### config.mk
export PLATFORM = ihp-sg13g2
export DESIGN_NAME = pipe_reg
export DESIGN_NICKNAME = d
export VERILOG_FILES = /design/src/rtl/mips_pkg.sv /design/src/rtl/pipe_reg.sv
export SDC_FILE = /design/constraint.sdc
export NUM_CORES = 1
export LEC_CHECK = 0
export BUFFER_PORTS_ARGS = -buffer_cell sg13g2_buf_2
export CAP_MARGIN = 25
export CORE_UTILIZATION = 56
export DETAILED_ROUTE_END_ITERATION = 12
export PLACE_DENSITY = 0.84
export SKIP_CTS_REPAIR_TIMING = 1
export SLEW_MARGIN = 20
export SYNTH_ARGS = -nofsm -noshare
export SYNTH_HDL_FRONTEND = slang
export SYNTH_SLANG_ARGS = --single-unit
### constraint.sdc
create_clock -name clk -period 1.3 [get_ports clk]
set_input_delay 0.26 -clock clk [delete_from_list [all_inputs] [get_ports clk]]
set_output_delay 0.26 -clock clk [all_outputs]
set_load 0.005 [all_outputs]
### src/rtl/mips_pkg.sv
// Shared constants and types for the MIPS pipeline blocks.
// Holds the default datapath width and the pipe register occupancy encoding.
package mips_pkg;

  localparam int WORD_W = 32;

  typedef enum logic [1:0] {
    ST_EMPTY = 2'd0,
    ST_ONE   = 2'd1,
    ST_TWO   = 2'd2
  } pipe_state_e;

endpackage

### src/rtl/pipe_reg.sv
// Valid/ready pipeline register: two-entry skid buffer with registered in_ready
// (SKID=1) or single-entry register with combinational in_ready (SKID=0).
module pipe_reg
  import mips_pkg::*;
#(
  parameter int               WIDTH       = WORD_W,
  parameter logic [WIDTH-1:0] RESET_VALUE = '0,
  parameter bit               SKID        = 1'b1
) (
  input  logic             clk,
  input  logic             rst,
  input  logic             in_valid,
  output logic             in_ready,
  input  logic [WIDTH-1:0] in_data,
  input  logic             flush,
  output logic             out_valid,
  input  logic             out_ready,
  output logic [WIDTH-1:0] out_data
);

  if (SKID) begin : g_skid
    pipe_state_e      state_p1, state_d;
    logic [WIDTH-1:0] main_p1, main_d;
    logic [WIDTH-1:0] skid_p1, skid_d;
    logic             rdy_p1;
    logic             in_fire;

    assign in_fire   = in_valid & rdy_p1;
    assign in_ready  = rdy_p1;
    assign out_valid = (state_p1 != ST_EMPTY);
    assign out_data  = main_p1;

    always_comb begin
      state_d = state_p1;
      main_d  = main_p1;
      skid_d  = skid_p1;
      case (state_p1)
        ST_EMPTY: begin
          if (in_fire) begin
            state_d = ST_ONE;
            main_d  = in_data;
          end
        end
        ST_ONE: begin
          if (in_fire && out_ready) begin
            main_d = in_data;
          end else if (in_fire) begin
            state_d = ST_TWO;
            skid_d  = in_data;
          end else if (out_ready) begin
            state_d = ST_EMPTY;
          end
        end
        ST_TWO: begin
          // in_ready is low here, so only the drain path matters
          if (out_ready) begin
            state_d = ST_ONE;
            main_d  = skid_p1;
          end
        end
        default: state_d = ST_EMPTY;
      endcase
      if (flush) state_d = ST_EMPTY;
    end

    // stage p1: occupancy, ready flag and payload registers
    always_ff @(posedge clk) begin
      if (rst) begin
        state_p1 <= ST_EMPTY;
        rdy_p1   <= 1'b1;
        main_p1  <= RESET_VALUE;
        skid_p1  <= RESET_VALUE;
      end else begin
        state_p1 <= state_d;
        rdy_p1   <= (state_d != ST_TWO);
        main_p1  <= main_d;
        skid_p1  <= skid_d;
      end
    end
  end else begin : g_single
    logic             vld_p1;
    logic [WIDTH-1:0] data_p1;
    logic             in_fire;

    assign in_ready  = out_ready | ~vld_p1;
    assign in_fire   = in_valid & in_ready;
    assign out_valid = vld_p1;
    assign out_data  = data_p1;

    // stage p1: single entry, refilled in the same cycle it drains
    always_ff @(posedge clk) begin
      if (rst) begin
        vld_p1  <= 1'b0;
        data_p1 <= RESET_VALUE;
      end else begin
        if (flush)          vld_p1 <= 1'b0;
        else if (in_fire)   vld_p1 <= 1'b1;
        else if (out_ready) vld_p1 <= 1'b0;
        if (in_fire && !flush) data_p1 <= in_data;
      end
    end
  end

endmodule
==> results of run 1 <==
-- synth_stat cells (all sizes together) --
| cell | count | area (µm²) |
|---|---|---|
| inv | 2 | 10.9 |
| a21oi | 67 | 613 |
| tiehi | 1 | 7.26 |
| nand2 | 130 | 943 |
| dfrbpq | 67 | 3280 |
| nor2b | 35 | 318 |
| nor2 | 4 | 32.7 |
| nand2b | 2 | 18.1 |
| mux2 | 33 | 602 |
| or2 | 3 | 29.0 |
| nand3b | 1 | 12.7 |
| buf | 30 | 330 |
-- cells by family after synthesis --
kind of cell	after synthesis	synth area share
muxes	33	0.0972
buffers and inverters	32	0.0550
and+or+nand+nor	175	0.218
DFF	67	0.529
AOI/OAI and AO/OA	67	0.0989
other	1	0.00117
-- routing by layer --
metal | global-route usage | share of wire
Metal2 | 0.232 | 0.57
Metal3 | 0.120 | 0.40
Metal4 | 0.000951 | 0.034
Metal5 | 0 | 0
-- report_power, final --
group          internal [µW]  total [µW]  switching, µW
registers               2900        2920           29.1
clock network            955        1540            589
logic                    203         375            173
-- state kept, by name, summed over array words and instances (netlist names) --
signal           count
g_skid.state_p1      2
in_ready             1
out_data            32
g_skid.skid_p1      32
-- critical path: stages (launching register included) --
cell and delay (ns):
dfrbpq_1 0.22, nand3b_1 0.14, a21oi_2 0.09, nor2_2 0.22, buf_2 0.22, mux2_1 0.19
-- area by class of cell --
cell class | count | area [µm²]
Sequential cell | 67 | 3280
Fill cell | 509 | 2840
Multi-Input combinational cell | 275 | 2570
Timing Repair Buffer | 117 | 1020
Tie cell | 67 | 486
Clock buffer | 17 | 392
Clock inverter | 13 | 70.8
Inverter | 2 | 10.9
-- worst max path at each step --
stage	start	endpoint	slack (ns)	cells after the start
4_1_cts	g_skid.state_p1[1]$_SDFF_PP0_	out_data[17]$_SDFFE_PP0P_	0.03	5
6_report	g_skid.state_p1[1]$_SDFF_PP0_	out_data[12]$_SDFFE_PP0P_	0.10	5
3_5_place_dp	in_valid	out_data[17]$_SDFFE_PP0P_	-0.02	6
2_1_floorplan	in_valid	out_data[28]$_SDFFE_PP0P_	0.33	5
3_3_place_gp	in_valid	out_data[17]$_SDFFE_PP0P_	0.03	6
5_1_grt	g_skid.state_p1[1]$_SDFF_PP0_	g_skid.skid_p1[2]$_SDFFE_PP0P_	-0.02	7
-- metrics by stage --
stage	worst slack, ns	hold WS (ns)	total power, µW	util	area, µm²
final	0.103	0.106	4840	0.734	7830
after floorplan	0.334	0.278	3180	-	6680
after global placement	0.0330	0.283	3310	0.689	7360
after global routing	-0.0156	0.0788	5020	0.734	7830
after CTS	0.0346	0.0901	4880	0.733	7820
after detailed placement	-0.0227	0.290	3320	0.689	7360
==> run summary, run 1 <==
status = finished with violations
failing checks = max-fanout violations
CTS tree = done
Worst setup SP type = register
Gate Count Post-Synth = 375
commonest non-fill, non-tap cell in the layout = nand2_1
CTS H-tree depth = 4
routability cong. = 0.489
most frequent cells in the layout = nand2_1 (130), buf_2 (79), dfrbpq_1 (67), tiehi (67), a21oi_1 (66)
reg2reg setup slack = 0.10 ns
Die X = 140 µm
Synth Warn # = 1
Hold Path Depth = 3
total leakage power = 0.221 µW
synth unique cells = 18
setup violators final = 0
nets = 584
worst min path class = input port to register
floorplan row count = 27
CTS max path bufs = 2
Worst Setup End Kind = register
FF-to-FF Start = g_skid.state_p1[1]$_SDFF_PP0_
initial cell density of the core = 0.581
Vias/cell = 5.11
critical path data required time = 1.51 ns
worst flop-to-flop path endpoint = out_data[12]$_SDFFE_PP0P_
core area = 0.0107 mm²
Final HPWL DP = 8910 µm
DRC = 0
PwrDens = 618 mW/mm²
Metal4 wire len = 389 µm
max_cap viols = 0
min-delay src = in_data[12]
Die Y = 140 µm
Syn Std Cell Area = 0.00620 mm²
sequential element share of the synthesized area = 0.529
CTS Root Cell = buf_4
non-filler instance count after layout = 558
R2R cell count = 5
Cells after DPL = 527
VDD IR max = 0.00887 V
Final Max Slew Viols = 0
final clock skew = 0.00405 ns
worst-skew pair later-pin latency = 0.33 ns
final hold violations = 0
Arr. time, crit path = 1.41 ns
drt initial violations = 156
number of global-route vias before repair = 2,949
Clock transition at path regs = 0.03 ns
die area = 0.0197 mm²
WL/cell = 20.6 µm
routed via count = 2,854
clk sinks = 67
Final ANT Viol Nets = 0
n_diodes = 0
Layout area overhead = 26.4%
f_max = 0.835 GHz
wire length on Metal2 = 6510 µm
kind of critical path = register to register
Final Cycle Share = 0.921
register bit count reported by yosys = 67
final wirelength = 11,500 µm
Crit Path Max Fanout = 8
Overflow after GRT = 0
max-fanout violation count = 1
I/O Pins = 71
Final TNS setup = 0 ns
Slew headroom = 0.900
share of cells above drive strength 1 = 0.186
Synth Area per Inst = 16.5 µm²
drt first pass iters = 4
Tapcell Cnt = 0
IO buf count = 70
WL Metal3 = 4610 µm
pin count of the biggest net entering global routing = 17
min cycle time layout = 1.20 ns
Worst Max-Slew Pin Slew = 0.251 ns
first-pass GRT wire length = 18,500 µm
Hold EP = g_skid.skid_p1[12]$_SDFFE_PP0P_
GRT Overall Usage = 0.0847
total CTS buffers = 17
initial antenna violation count = 0
No activity file was read; power rests on OpenSTA's default activity.
==> run 2: changes to the inputs <==
--- a/config.mk
+++ b/config.mk
@@ -7,6 +7,7 @@
 export LEC_CHECK = 0
 export BUFFER_PORTS_ARGS = -buffer_cell sg13g2_buf_2
 export CAP_MARGIN = 25
+export CORE_MARGIN = 20
 export CORE_UTILIZATION = 56
 export DETAILED_ROUTE_END_ITERATION = 12
 export PLACE_DENSITY = 0.84
==> run 2 against run 1 <==
  * The flow still finishes with violations (max-fanout violations)
  * Utilization down 0.41 points
  * Routed wire length down 0.30%
  * Combinational power down 2%
  * Cell area down 0.56%
  * Hold slack worse by 0.0021 ns
  * Largest power group unchanged
  * Clock skew down 0.00084 ns
  * Global-route usage down 0.71 points
==> run summary, run 2 (synthesized netlist as in run 1, its figures left out) <==
status = finished with violations
failing checks = max-fanout violations
Final ANT Viol Nets = 0 (unchanged)
CTS Root Cell = buf_4
Hold Path Depth = 3 (unchanged)
DRC = 0 (unchanged)
WL Metal3 = 4670 µm (+1.5%)
Overflow after GRT = 0 (unchanged)
number of fill cells = 506 (-0.59%)
Cells after DPL = 524 (-0.57%)
Crit Path Max Fanout = 8 (unchanged)
routability cong. = 0.519 (+6.2%)
IO buf count = 70 (unchanged)
WL/cell = 20.7 µm (+0.42%)
drt first pass iters = 4 (unchanged)
total leakage power = 0.222 µW (+0.63%)
wire length on Metal2 = 6570 µm (+0.91%)
Final Cycle Share = 0.917 (-0.00422)
final wirelength = 11,500 µm (-0.30%)
Die X = 145 µm (+3.6%)
non-filler instance count after layout = 554 (-0.72%)
kind of critical path = register to register
Metal4 wire len = 228 µm (-41%)
share of cells above drive strength 1 = 0.191 (+0.00496)
number of global-route vias before repair = 3,001 (+1.8%)
Final HPWL DP = 8960 µm (+0.55%)
Clock transition at path regs = 0.03 ns (about the same)
PwrDens = 621 mW/mm² (+0.51%)
RSZ-0062 raised after global routing = no
min cycle time layout = 1.19 ns (-0.00549 ns)
GRT Overall Usage = 0.0776 (-0.00708)
Placed Area = 0.00732 mm² (-0.52%)
VDD IR max = 0.00501 V (-44%)
first-pass GRT wire length = 18,500 µm (about the same)
Arr. time, crit path = 1.40 ns (about the same)
initial cell density of the core = 0.581 (unchanged)
worst-skew pair later-pin latency = 0.33 ns (about the same)
Finished Cell Area = 0.00779 mm² (-0.56%)
R2R cell count = 5 (unchanged)
most frequent cells in the layout = nand2_1 (130), buf_2 (82), dfrbpq_1 (67), tiehi (67), a21oi_1 (66)
Tapcell Cnt = 0 (unchanged)
Worst setup SP type = register
Layout area overhead = 25.7%
Slew headroom = 0.902 (+0.00186)
total CTS buffers = 17 (unchanged)
nets = 580 (-0.68%)
worst min path class = input port to register
Vias/cell = 5.11 (-0.16%)
n_diodes = 0 (unchanged)
pin count of the biggest net entering global routing = 17 (unchanged)
die area = 0.0211 mm² (+7.3%)
routed via count = 2,829 (-0.88%)
initial antenna violation count = 0 (unchanged)
clk sinks = 67 (unchanged)
CTS H-tree depth = 4 (unchanged)
commonest non-fill, non-tap cell in the layout = nand2_1
max-fanout violation count = 1 (unchanged)
floorplan row count = 27 (unchanged)
CTS tree = done
max_cap viols = 0 (unchanged)
core area = 0.0107 mm² (unchanged)
CTS max path bufs = 2 (unchanged)
drt initial violations = 138 (-12%)
f_max = 0.839 GHz (+0.46%)
setup violators final = 0 (unchanged)
Worst Setup End Kind = register
I/O Pins = 71 (unchanged)
final hold violations = 0 (unchanged)
final clock skew = 0.00320 ns (-0.000843 ns)
Worst Max-Slew Pin Slew = 0.247 ns (-0.00466 ns)
Final Max Slew Viols = 0 (unchanged)
critical path data required time = 1.51 ns (about the same)
Die Y = 145 µm (+3.6%)
==> run 2: critical path, cell delays in order (launching register included) <==
cell,delay [ns]
dfrbpq_1,0.22
nand3b_1,0.15
a21oi_2,0.10
nor2_2,0.20
buf_2,0.21
mux2_1,0.19
==> run 2: final timing paths <==
path / from / endpoint / slack [ns]
min: in_data[2] / g_skid.skid_p1[2]$_SDFFE_PP0P_ / 0.10
max: g_skid.state_p1[1]$_SDFF_PP0_ / out_data[17]$_SDFFE_PP0P_ / 0.11
max reg2reg: g_skid.state_p1[1]$_SDFF_PP0_ / out_data[17]$_SDFFE_PP0P_ / 0.11
min reg2reg: g_skid.skid_p1[2]$_SDFFE_PP0P_ / g_skid.skid_p1[2]$_SDFFE_PP0P_ / 0.30
==> run 2: area by class of cell <==
| type | count | area, µm² | area share |
|---|---|---|---|
| sequential | 67 | 3280 | 0.421 |
| multi-input combinational | 275 | 2570 | 0.330 |
| clock buffer | 17 | 392 | 0.0503 |
| timing repair buffer | 113 | 976 | 0.125 |
| clock inverter | 13 | 70.8 | 0.00908 |
| inverter | 2 | 10.9 | 0.00140 |
| tie | 67 | 486 | 0.0624 |
==> run 2: through the flow <==
step	util	setup TNS (ns)	total power [µW]	hold slack, ns	setup slack (ns)
floorplan	-	0	3180	0.278	0.334
global placement	0.686	0	3310	0.283	0.0611
detailed placement	0.686	-0.00835	3320	0.288	-0.00362
CTS	0.729	0	4870	0.0904	0.0335
global route	0.730	0	5000	0.0684	0.00404
finish	0.730	0	4840	0.104	0.108
==> run 2: report_power, final <==
part           internal (µW)  total [µW]  switching, µW
Sequential              2890        2920           28.8
Combinational            198         369            171
Clock                    956        1550            593
==> run 2: per-layer routing <==
layer	up-vias	GRT usage	share of wire
Metal1	1545	-	-
Metal4	0	0.000437	0.020
Metal5	-	0	0
Metal3	51	0.115	0.41
Metal2	1233	0.206	0.57
==> run 3: changes to the inputs <==
--- a/config.mk
+++ b/config.mk
@@ -8,9 +8,9 @@
 export BUFFER_PORTS_ARGS = -buffer_cell sg13g2_buf_2
 export CAP_MARGIN = 25
 export CORE_MARGIN = 20
-export CORE_UTILIZATION = 56
+export CORE_UTILIZATION = 50
 export DETAILED_ROUTE_END_ITERATION = 12
-export PLACE_DENSITY = 0.84
+export PLACE_DENSITY = 0.76
 export SKIP_CTS_REPAIR_TIMING = 1
 export SLEW_MARGIN = 20
 export SYNTH_ARGS = -nofsm -noshare
==> run 3 against run 2 <==
  * The run still ends with max-fanout violations unresolved
  * Highest routed layer unchanged
  * Non-clock buffer count rose by 5
  * Critical endpoint is now out_data[0]$_SDFFE_PP0P_
  * Die area increased by 8.6%
  * Sequential share of layout area shrank 0.36 points
  * Sequential power about the same
  * Fmax rose by 1.8%
  * Combinational power hardly changed
  * Critical path type unchanged
  * Count of clock-buffer cells in the layout is the same
  * Register-to-register slack improved by 0.02 ns
==> run summary, run 3 (synthesized netlist as in run 1, its figures left out) <==
worst-skew pair later-pin latency = 0.33 ns (about the same)
Worst Max-Slew Pin Slew = 0.192 ns (-0.0542 ns)
CTS H-tree depth = 4 (unchanged)
I/O Pins = 71 (unchanged)
Arr. time, crit path = 1.39 ns (about the same)
min cycle time layout = 1.17 ns (-0.0211 ns)
Tapcell Cnt = 0 (unchanged)
CTS tree = done
clk sinks = 67 (unchanged)
CTS Root Cell = buf_4
worst min path class = input port to register
number of fill cells = 599 (+18%)
total power = 4840 µW (about the same)
most frequent cells in the layout = nand2_1 (130), buf_2 (80), dfrbpq_1 (67), tiehi (67), a21oi_1 (66)
routed via count = 2,819 (-0.35%)
VDD IR max = 0.00655 V (+31%)
non-filler instance count after layout = 559 (+0.90%)
PwrDens = 616 mW/mm² (-0.82%)
status = finished with violations
final clock skew = 0.00249 ns (-0.000708 ns)
CP max stage delay = 0.23 ns (about the same)
IO buf count = 70 (unchanged)
initial cell density of the core = 0.528 (-0.0522)
Final Max Slew Viols = 0 (unchanged)
GRT Overall Usage = 0.0705 (-0.00708)
drt initial violations = 140 (+1.4%)
Worst Setup End Kind = register
floorplan row count = 28 (+3.7%)
max-fanout violation count = 1 (unchanged)
Final TNS setup = 0 ns (unchanged)
Worst setup SP type = register
n_diodes = 0 (unchanged)
critical path data required time = 1.52 ns (about the same)
drt first pass iters = 4 (unchanged)
first-pass GRT wire length = 18,500 µm (unchanged)
wire length on Metal2 = 5990 µm (-8.9%)
Cell Chain, Critical Path = nand3b_1 -> buf_1 -> nor2_1 -> nor2_2 -> buf_1 -> mux2_2
Die Y = 151 µm (+4.2%)
pin count of the biggest net entering global routing = 17 (unchanged)
Cells after DPL = 528 (+0.76%)
cell mode on critical path = buf_1
commonest non-fill, non-tap cell in the layout = nand2_1
die area = 0.0229 mm² (+8.6%)
max_cap viols = 0 (unchanged)
final wirelength = 11,200 µm (-2.2%)
Overflow after GRT = 0 (unchanged)
CTS max path bufs = 2 (unchanged)
setup violators final = 0 (unchanged)
Finished Core Util = 0.670 (-0.0599)
Die X = 151 µm (+4.2%)
WL/cell = 20.1 µm (-3.0%)
core area = 0.0117 mm² (+9.9%)
kind of critical path = register to register
Bufs and invs on worst path = 2 (+1)
Final HPWL DP = 8880 µm (-0.88%)
initial antenna violation count = 0 (unchanged)
Final Cycle Share = 0.900 (-0.0163)
slowest CP cell = dfrbpq_1
f_max = 0.854 GHz (+1.8%)
Final ANT Viol Nets = 0 (unchanged)
nets = 585 (+0.86%)
failing checks = max-fanout violations
Vias/cell = 5.04 (-1.2%)
WL Metal3 = 5080 µm (+8.7%)
number of global-route vias before repair = 3,050 (+1.6%)
share of cells above drive strength 1 = 0.191 (about the same)
Metal4 wire len = 160 µm (-30%)
Slew headroom = 0.923 (+0.0216)
routability cong. = 0.514 (-0.96%)
Clock transition at path regs = 0.03 ns (about the same)
total CTS buffers = 17 (unchanged)
total leakage power = 0.282 µW (+27%)
Crit Path Max Fanout = 6 (-2)
DRC = 0 (unchanged)
final hold violations = 0 (unchanged)
CP top delay family = simple AND/OR/NAND/NOR gates
Layout area overhead = 26.7%
RSZ-0062 raised after global routing = no
[run 3: power by group]
part / internal [µW] / switching, µW / total (µW)
combinational: 202 / 168 / 370
clock: 956 / 593 / 1550
sequential: 2890 / 28.6 / 2920
[run 3: final cells by class]
class | count | area (µm²) | share of cell area
tie cells | 67 | 486 | 0.0619
flip-flops and latches | 67 | 3280 | 0.418
inverters | 2 | 10.9 | 0.00139
clock inverters | 13 | 70.8 | 0.00900
repair buffers | 118 | 1050 | 0.133
clock buffers | 17 | 392 | 0.0499
multi-input cells | 275 | 2570 | 0.327
[run 3: path summary, 6_finish.rpt]
path / start / slack (ns) / end / cells after the start
max: g_skid.state_p1[1]$_SDFF_PP0_ / 0.13 / out_data[0]$_SDFFE_PP0P_ / 6
min: in_data[6] / 0.1 / g_skid.skid_p1[6]$_SDFFE_PP0P_ / 3
min reg2reg: g_skid.skid_p1[23]$_SDFFE_PP0P_ / 0.30 / g_skid.skid_p1[23]$_SDFFE_PP0P_ / 2
max reg2reg: g_skid.state_p1[1]$_SDFF_PP0_ / 0.13 / out_data[0]$_SDFFE_PP0P_ / 6
[run 3: per-stage QoR]
stage                     setup slack (ns)  hold WS, ns  cell area, µm²
final                                0.130       0.0995            7860
after detailed placement            0.0726        0.287            7390
after global routing                0.0218       0.0834            7860
after global placement               0.108        0.283            7390
after CTS                            0.131       0.0913            7850
after floorplan                      0.334        0.278            6680
[run 3: per-layer routing]
metal	vias to the layer above	track usage	part of all wire
Metal5	-	0	0
Metal4	0	0	0.014
Metal3	36	0.114	0.45
Metal2	1217	0.175	0.53
Metal1	1566	-	-
[run 3: worst min-delay path, delay by kind of cell]
| kind | cells | cell delay (ns) |
|---|---|---|
| buffers and inverters | 1 | 0.06 |
| AOI/OAI and AO/OA | 1 | 0.05 |
| and+or+nand+nor | 1 | 0.03 |
